**src/rtl/ssd_pkg.sv**
```systemverilog
// ssd_pkg: shared constants for the seven-segment scan driver.
//   - SEG_0..SEG_9, SEG_BLANK: active-low patterns {a,b,c,d,e,f,g,dp}, dp bit = 1
//   - set_mode_e: set-mode codes (run, minute-set, hour-set, idle)
//   - DIGIT_EN: active-low one-hot digit enables, DIGIT_EN[n] lights digit n
package ssd_pkg;

   localparam logic [7:0] SEG_0     = 8'b0000_0011;
   localparam logic [7:0] SEG_1     = 8'b1001_1111;
   localparam logic [7:0] SEG_2     = 8'b0010_0101;
   localparam logic [7:0] SEG_3     = 8'b0000_1101;
   localparam logic [7:0] SEG_4     = 8'b1001_1001;
   localparam logic [7:0] SEG_5     = 8'b0100_1001;
   localparam logic [7:0] SEG_6     = 8'b0100_0001;
   localparam logic [7:0] SEG_7     = 8'b0001_1111;
   localparam logic [7:0] SEG_8     = 8'b0000_0001;
   localparam logic [7:0] SEG_9     = 8'b0000_1001;
   localparam logic [7:0] SEG_BLANK = 8'b1111_1111;

   typedef enum logic [1:0] {
      SET_RUN  = 2'b00,
      SET_MIN  = 2'b01,
      SET_HOUR = 2'b10,
      SET_IDLE = 2'b11
   } set_mode_e;

   localparam logic [3:0][3:0] DIGIT_EN = {4'b0111, 4'b1011, 4'b1101, 4'b1110};

endpackage

```
**src/rtl/bcd_to_seg.sv**
```systemverilog
// bcd_to_seg: combinational BCD to seven-segment decoder.
//   bcd [3:0] in  : digit value; 10..15 decode to blank
//   seg [6:0] out : active-low segments {a,b,c,d,e,f,g}
module bcd_to_seg
   import ssd_pkg::*;
(
   input  logic [3:0] bcd,
   output logic [6:0] seg
);

   always_comb begin
      seg = SEG_BLANK[7:1];
      case (bcd)
         4'd0: seg = SEG_0[7:1];
         4'd1: seg = SEG_1[7:1];
         4'd2: seg = SEG_2[7:1];
         4'd3: seg = SEG_3[7:1];
         4'd4: seg = SEG_4[7:1];
         4'd5: seg = SEG_5[7:1];
         4'd6: seg = SEG_6[7:1];
         4'd7: seg = SEG_7[7:1];
         4'd8: seg = SEG_8[7:1];
         4'd9: seg = SEG_9[7:1];
         default: seg = SEG_BLANK[7:1];
      endcase
   end

endmodule

```
**src/rtl/ssd_scan.sv**
```systemverilog
// ssd_scan: four-digit multiplexed seven-segment scan driver (HH.MM).
//   clk, rst       : system clock, synchronous active-high reset
//   in0..in3 [3:0] : BCD digits, in0 = minutes units (rightmost)
//   set [1:0]      : 00 run, 01 minute-set, 10 hour-set, 11 idle
//   ssd_ctl [3:0]  : active-low digit enables, bit n = digit n (registered)
//   ssd_seg [7:0]  : active-low segments {a..g,dp} (registered)
// All four digits are snapshotted together at each frame end so a mid-frame
// roll-over never shows torn values. Define SSD_SCAN_BLINK_EN to blink the
// field being edited in set mode; otherwise set and BLINK_FRAMES are ignored.
module ssd_scan
   import ssd_pkg::*;
#(
   parameter int unsigned SCAN_DIV     = 50000,
   parameter int unsigned BLINK_FRAMES = 64
) (
   input  logic       clk,
   input  logic       rst,
   input  logic [3:0] in0,
   input  logic [3:0] in1,
   input  logic [3:0] in2,
   input  logic [3:0] in3,
   input  logic [1:0] set,
   output logic [3:0] ssd_ctl,
   output logic [7:0] ssd_seg
);

   localparam int unsigned CW = (SCAN_DIV > 1) ? $clog2(SCAN_DIV) : 1;
   localparam logic [CW-1:0] CNT_LAST = CW'(SCAN_DIV - 1);

   logic [CW-1:0] cnt;
   logic [1:0]    idx;
   logic [3:0]    sh0, sh1, sh2, sh3;
   logic          digit_end;
   logic          frame_end;
   logic [3:0]    cur;
   logic [6:0]    seg7;
   logic          blank;

   assign digit_end = (cnt == CNT_LAST);
   assign frame_end = digit_end && (idx == 2'd3);

   always_ff @(posedge clk) begin
      if (rst) begin
         cnt <= '0;
         idx <= '0;
         sh0 <= '0;
         sh1 <= '0;
         sh2 <= '0;
         sh3 <= '0;
      end else begin
         if (digit_end) begin
            cnt <= '0;
            idx <= idx + 2'd1;
         end else begin
            cnt <= cnt + CW'(1);
         end
         if (frame_end) begin
            sh0 <= in0;
            sh1 <= in1;
            sh2 <= in2;
            sh3 <= in3;
         end
      end
   end

`ifdef SSD_SCAN_BLINK_EN
   localparam int unsigned FW = (BLINK_FRAMES > 1) ? $clog2(BLINK_FRAMES) : 1;
   localparam logic [FW-1:0] FCNT_LAST = FW'(BLINK_FRAMES - 1);

   logic [FW-1:0] fcnt;
   logic          blink_off;
   set_mode_e     set_sh;

   // set_sh is captured with the digits so mode and values change together.
   always_ff @(posedge clk) begin
      if (rst) begin
         fcnt      <= '0;
         blink_off <= 1'b0;
         set_sh    <= SET_RUN;
      end else if (frame_end) begin
         set_sh <= set_mode_e'(set);
         if (fcnt == FCNT_LAST) begin
            fcnt      <= '0;
            blink_off <= ~blink_off;
         end else begin
            fcnt <= fcnt + FW'(1);
         end
      end
   end

   // idx[1] selects the hours pair (digits 2,3), otherwise the minutes pair.
   always_comb begin
      blank = 1'b0;
      if (blink_off) begin
         if (set_sh == SET_MIN)  blank = ~idx[1];
         if (set_sh == SET_HOUR) blank = idx[1];
      end
   end
`else
   logic [31:0] unused_cfg;
   assign unused_cfg = {30'(BLINK_FRAMES), set};
   assign blank      = 1'b0;
`endif

   always_comb begin
      cur = '0;
      case (idx)
         2'd0: cur = sh0;
         2'd1: cur = sh1;
         2'd2: cur = sh2;
         2'd3: cur = sh3;
         default: cur = '0;
      endcase
   end

   bcd_to_seg u_dec (
      .bcd (cur),
      .seg (seg7)
   );

   // Blanking only affects a..g; the HH.MM separator stays lit on digit 2.
   always_ff @(posedge clk) begin
      if (rst) begin
         ssd_ctl <= 4'b1111;
         ssd_seg <= '1;
      end else begin
         ssd_ctl <= DIGIT_EN[idx];
         ssd_seg <= {(blank ? 7'h7F : seg7), (idx != 2'd2)};
      end
   end

endmodule
```
**config.mk**
```make
export PLATFORM = ihp-sg13g2
export DESIGN_NAME = ssd_scan
export DESIGN_NICKNAME = d
export VERILOG_FILES = /design/src/rtl/ssd_pkg.sv /design/src/rtl/bcd_to_seg.sv /design/src/rtl/ssd_scan.sv
export SDC_FILE = /design/constraint.sdc
export NUM_CORES = 1
export LEC_CHECK = 0
export BUFFER_PORTS_ARGS = -buffer_cell sg13g2_buf_4
export CORE_MARGIN = 20
export CORE_UTILIZATION = 56
export DETAILED_ROUTE_END_ITERATION = 7
export PLACE_DENSITY = 0.86
export SYNTH_ARGS = -nofsm -noshare
export SYNTH_HDL_FRONTEND = slang
export SYNTH_SLANG_ARGS = --single-unit
export TNS_END_PERCENT = 10
```
**constraint.sdc**
```tcl
create_clock -name clk -period 1.55 [get_ports clk]
set_input_delay 0.31 -clock clk [delete_from_list [all_inputs] [get_ports clk]]
set_output_delay 0.31 -clock clk [all_outputs]
set_load 0.03 [all_outputs]
```
==> results of run 1 <==
==> placed cells by master, fill, tap and decap left out <==
cell type,n
nand2b_1,19
mux4_1,4
or2_1,4
and2_1,3
inv_1,8
xnor2_1,8
tiehi,45
xor2_1,10
nor2_1,28
a21oi_1,20
or4_1,2
buf_4,38
a221oi_1,1
dfrbpq_1,45
nand2_1,29
o21ai_1,7
nand3_1,4
nor3_1,3
nor3_2,1
buf_1,19
nand4_1,6
==> state kept, by name, summed over array words and instances (netlist names) <==
register,flops
cnt,16
idx,2
sh0,4
sh1,4
sh2,4
sh3,4
ssd_ctl,3
ssd_seg,8
==> power groups by stage <==
stage | clock network [mW] | logic, mW | registers, mW
after floorplan | 0 | 0.0261 | 1.59
after global placement | 0 | 0.0745 | 1.59
after detailed placement | 0 | 0.0755 | 1.59
after CTS | 0.476 | 0.0758 | 1.57
after global routing | 0.515 | 0.0850 | 1.57
final | 0.458 | 0.0769 | 1.57
==> layout make-up <==
cell class,instances,area (um^2),area share (%)
tie,45,327,6.86
multi-input combinational,149,1500,31.4
clock buffer,9,131,2.74
clock inverter,3,16.3,0.343
timing repair buffer,48,559,11.7
sequential,45,2200,46.3
inverter,5,27.2,0.572
==> per-layer routing <==
metal,wire [um],vias up,global-route usage [%]
Metal1,-,871,-
Metal2,3200,648,14.2
Metal3,2330,12,8.01
Metal4,61,0,0
Metal5,0,-,0
==> per-stage QoR <==
stage	power, mW	cells	area, um^2	hold slack (ps)	setup slack, ps
finish	2.10	304	4760	220	162
global route	2.17	304	4760	202	16.1
CTS	2.12	304	4760	215	123
detailed placement	1.66	292	4610	298	140
global placement	1.66	292	4610	292	182
floorplan	1.62	255	4190	282	215
==> path summary, 6_finish.rpt <==
path,endpoint,cells after the start,startpoint
min reg2reg,sh3[1],2,sh3[1]
min,idx[1],2,rst
max,sh1[0],6,cnt[0]
max reg2reg,sh1[0],6,cnt[0]
==> worst max-delay path: stages (launching register included) <==
cell and delay [ps]:
dfrbpq_1 240, nand4_1 150, or4_1 270, nor3_2 230, buf_1 210, nand2_1 80
a21oi_1 80
==> repair_timing <==
action | 4_1_cts | 5_1_grt
endpoints found under the setup margin | 0 | 1
setup buffers | 0 | 0
hold endpoints to repair | 0 | 0
==> kinds of logic (layout without fill, tap and decap cells) <==
group	Yosys count	count (layout)
xor+xnor	18	18
compound gates	28	28
buf+inv	16	65
flops	45	45
simple gates	99	99
mux	4	4
other cells	1	45
==> results_dict.tcl, run 1 <==
set metrics [dict create \
    outcome "completed" \
    drtIter0Drc 43 \
    rrSetupSlack_ps 160 \
    crit_fanout 8 \
    antenna_found_initial 0 \
    synthTopCellsByCount "dfrbpq_1 (45), nand2_1 (29), nor2_1 (28)" \
    finalMaxSlewViolations 0 \
    clock_path_buffers 2 \
    rows 21 \
    clockPowerShare_pct 21.8 \
    vdd_drop_max_mv 3.18 \
    grt_util_all_layers_pct 5.35 \
    root_buffer "buf_4" \
    p_int_mw 1.82 \
    dieArea_um2 15200 \
    synth_mux_area_share_pct 3.94 \
    overflow 0 \
    yosys_register_bits 45 \
    switching_share_pct 13.6 \
    totalNegativeSetupSlack_ps 0 \
    grt_pass1_wl_mm 9.22 \
    syn_to_final_growth_pct 23.1 \
    grt_max_degree 9 \
    yosysMostFrequentCell "dfrbpq_1" \
    synth.distinct_cells 22 \
    power_density_nw_per_um2 442 \
    detail-route-antenna-nets 0 \
    fin_util_pct 72.6 \
    max-slew-margin-rel_pct 87.0 \
    grt_setup_unrepaired "false" \
    syn-instance-count 211 \
    nWellTaps 0 \
    num_antenna_cells 0 \
    tritoncts "built" \
    portBuffers 29 \
    drv_fanout 0 \
    p_switching_mw 0.286 \
    max_clock_freq_mhz 720 \
    clk_pin_slew_worst_paths_ps 40 \
    finalSetupViolCount 0 \
    power_frac_seq_pct 74.6 \
    synth_flop_cell "dfrbpq_1" \
    min_path_type "input port to flip-flop" \
    critPathCaptureType "flip-flop" \
    cts_hold_buf 0 \
    clock_skew_ps 3.02 \
    drive_gt1_share_pct 12.8 \
    dp.final_hpwl_mm 4.45 \
    wl_per_cell_um 18.4 \
    synth-simple-area-share_pct 21.3 \
    htreeDepth 3 \
    critical_path_class "flip-flop to flip-flop" \
    p_comb_share_pct 3.7 \
    max_cap_violations 0 \
    synth.avg_cell_area_um2 18.3 \
    fp.dieW_um 123 \
    synth_warnings 2 \
    yosysTopAreaCell "dfrbpq_1" \
    ctsResizeCount 0 \
    p_leak_nw 133 \
    drt_drc_violations_left 0 \
    synth_comb_area_leader "simple AND/OR/NAND/NOR gates" \
    finalHoldViolCount 0 \
    fillerInstances 315 \
    layout.nets 323 \
    synth_top_cell_area_share_pct 57.0 \
    synth.top_cells.by_area "dfrbpq_1 (57%), nand2_1 (5.4%), nor2_1 (5.3%)" \
    gp_congestion 0.513 \
    die_y_um 123 \
    fin_crit_ps 1390 \
    cp.arrival_ps 1480 \
    initial_core_util_pct 59.0 \
    yosysSeqAreaShare_pct 57.0 \
    fp.coreArea_um2 6550 \
    numClockSinks 45 \
    start_kind "flip-flop" \
    first_pass_iters 4 \
    finalCritPeriodShare_pct 89.6 \
    io_pins 32 \
    worstSkewPairLatency_ps 220 \
    synthXorXnorAreaFrac_pct 6.75 \
    route.vias.total 1531 \
    synth_compound_area_share_pct 6.71 \
    tightest_slew_ps 325 \
    vias_per_cell 5.04 \
    cts_buffers 9 \
    required_ps 1650 \
    synth_area_um2 3870 \
    grt_pass1_vias 1598 \
    drt_wl_total_mm 5.60 \
]
Power figures use the tool's default switching activity.
==> run 2, diff against run 1 <==
--- a/config.mk
+++ b/config.mk
@@ -7,10 +7,11 @@
 export LEC_CHECK = 0
 export BUFFER_PORTS_ARGS = -buffer_cell sg13g2_buf_4
 export CORE_MARGIN = 20
-export CORE_UTILIZATION = 56
+export CORE_UTILIZATION = 57
 export DETAILED_ROUTE_END_ITERATION = 7
-export PLACE_DENSITY = 0.86
+export PLACE_DENSITY = 0.87
 export SYNTH_ARGS = -nofsm -noshare
 export SYNTH_HDL_FRONTEND = slang
+export SYNTH_HIERARCHICAL = 1
 export SYNTH_SLANG_ARGS = --single-unit
 export TNS_END_PERCENT = 10
==> run 2 against run 1 <==
- sequential share of layout area shrank 2.2 points
- largest cell class unchanged
- first-iteration DRC count grew 77%
- critical endpoint is now sh0[1]
- via count grew 1.4%
- largest power group unchanged
==> results_dict.tcl, run 2 <==
set metrics [dict create \
    syn-instance-count 222 \
    grt_max_degree 9 \
    max_clock_freq_mhz 704 \
    root_buffer "buf_4" \
    wl_metal4_um 32 \
    max_cap_violations 0 \
    drv_fanout 0 \
    fp.dieW_um 126 \
    power_density_nw_per_um2 426 \
    drtIter0Drc 76 \
    fillerInstances 338 \
    synth_warnings 4 \
    layout.nets 326 \
    route.vias.total 1552 \
    crit_fanout 8 \
    totalNegativeSetupSlack_ps 0 \
    synth_mux_area_share_pct 11.2 \
    synth_top_cell_area_share_pct 52.4 \
    drive_gt1_share_pct 16.3 \
    numClockSinks 45 \
    worstSkewPairLatency_ps 230 \
    tightest_slew_ps 380 \
    synth_area_um2 4210 \
    post-cts-setup-buffer-count 0 \
    die_y_um 126 \
    clock_skew_ps 3.48 \
    grt_setup_unrepaired "false" \
    grt_util_all_layers_pct 5.65 \
    dr_wl_metal3_mm 2.41 \
    drt_drc_violations_left 0 \
    largestRegisters "cnt x16, ssd_seg x7" \
    drt_wl_total_mm 5.85 \
    clk_pin_slew_worst_paths_ps 40 \
    postLayoutCellArea_um2 5000 \
    synth_comb_area_leader "simple AND/OR/NAND/NOR gates" \
    wl_per_cell_um 19.0 \
    vias_per_cell 5.06 \
    p_leak_nw 157 \
    critical_path_class "flip-flop to flip-flop" \
    grt_pass1_vias 1669 \
    antenna_found_initial 0 \
    whs_ps 320 \
    min_path_type "input port to flip-flop" \
    portBuffers 29 \
    synth.top_cells.by_area "dfrbpq_1 (52%), nor2b_1 (7.3%), mux2_1 (4.7%)" \
    yosys_register_bits 45 \
    first_pass_iters 4 \
    fin_util_pct 70.4 \
    io_pins 32 \
    grt_pass1_wl_mm 9.89 \
    yosysMostFrequentCell "dfrbpq_1" \
    nWellTaps 0 \
    vdd_drop_max_mv 5.20 \
    fin_crit_ps 1420 \
    dieArea_um2 15900 \
    detail-route-antenna-nets 0 \
    synth_flop_cell "dfrbpq_1" \
    yosysTopAreaCell "dfrbpq_1" \
    outcome "completed" \
    cts_buffers 9 \
    regMostFlops "cnt" \
    tritoncts "built" \
    dp.final_hpwl_mm 4.43 \
    finalMaxSlewViolations 0 \
    pre_cts_slack_ps 78.8 \
    gp_congestion 0.502 \
    htreeDepth 3 \
    layout_setup_ws_ps 130 \
    drt-metal2-wl_mm 3.41 \
    final_cell_mix "dfrbpq_1 (45), tiehi (45), buf_4 (38), nor2b_1 (34), nor2_1 (21)" \
    clock_path_buffers 2 \
    largest_reg_flops 16 \
    highest_layer "Metal4" \
    postPlaceCellArea_um2 4850 \
    rows 22 \
    synth-simple-area-share_pct 22.6 \
    synth.avg_cell_area_um2 18.9 \
    critPathCaptureType "flip-flop" \
    synthTopCellsByCount "dfrbpq_1 (45), nor2b_1 (34), nor2_1 (21)" \
    syn_to_final_growth_pct 18.9 \
    cp.arrival_ps 1530 \
    synth_compound_area_share_pct 2.67 \
    start_kind "flip-flop" \
    overflow 0 \
    finalCritPeriodShare_pct 91.6 \
    required_ps 1660 \
    initial_core_util_pct 59.2 \
    synth.distinct_cells 32 \
    finalHoldViolCount 0 \
    finalSetupViolCount 0 \
    max-slew-margin-rel_pct 84.9 \
    num_antenna_cells 0 \
    synthXorXnorAreaFrac_pct 5.18 \
    yosysSeqAreaShare_pct 52.4 \
    fp.coreArea_um2 7110 \
]
[run 2: cell types whose count changed in the layout (fill, tap and decap cells not counted), moves of 7 or more]
cell,before,now
nand2_1,29,14
a21oi_1,20,3
nand2b_1,19,3
mux2_1,0,11
nor2_1,28,21
nor2b_1,0,34
[run 2: final timing paths]
kind	startpoint	to	slack (ps)	cells after the start
setup reg to reg	cnt[0]	sh0[1]	130	5
hold / removal	rst	ssd_ctl[1]	320	3
hold reg to reg	cnt[15]	cnt[15]	330	2
setup / recovery	cnt[0]	sh0[1]	130	5
[run 2: power breakdown]
group	internal (mW)	switching [mW]
Combinational	0.0472	0.0459
Clock	0.219	0.251
Sequential	1.56	0.00665
Total	1.83	0.304
[run 2: timing repair]
item / in CTS / in global routing
hold buffers: 0 / 0
endpoints found under the hold margin: 0 / 0
endpoints found under the setup margin: 0 / 10
gates resized for setup: 0 / 2
[run 2: cell type report]
type	count	area, um^2	area share [%]
Tie cell	45	327	6.53
Timing Repair Buffer	44	533	10.7
Sequential cell	45	2200	44.1
Multi-Input combinational cell	154	1750	35.0
Inverter	7	38.1	0.762
Clock inverter	3	16.3	0.326
Clock buffer	9	131	2.61
[run 2: critical path, stage by stage, from the launching register on]
cell,delay (ps)
dfrbpq_1,240
nand4_1,190
or4_1,310
nor3_2,170
buf_2,180
mux2_2,200
[run 2: per-stage QoR]
step / std cells / total power [mW]
finish: 307 / 2.13
CTS: 307 / 2.15
global placement: 295 / 1.68
global route: 307 / 2.20
floorplan: 266 / 1.64
detailed placement: 295 / 1.68
[run 2: metal layers]
layer | global-route usage [%] | vias up
Metal2 | 15.4 | 640
Metal3 | 8.18 | 15
Metal5 | 0 | -
Metal4 | 0 | 0
Metal1 | - | 897
[run 2: kinds of logic after synthesis]
| kind of cell | after synthesis |
|---|---|
| mux | 21 |
| flops | 45 |
| compound gates | 12 |
| simple gates | 106 |
| other cells | 1 |
| xor+xnor | 15 |
| buf+inv | 22 |
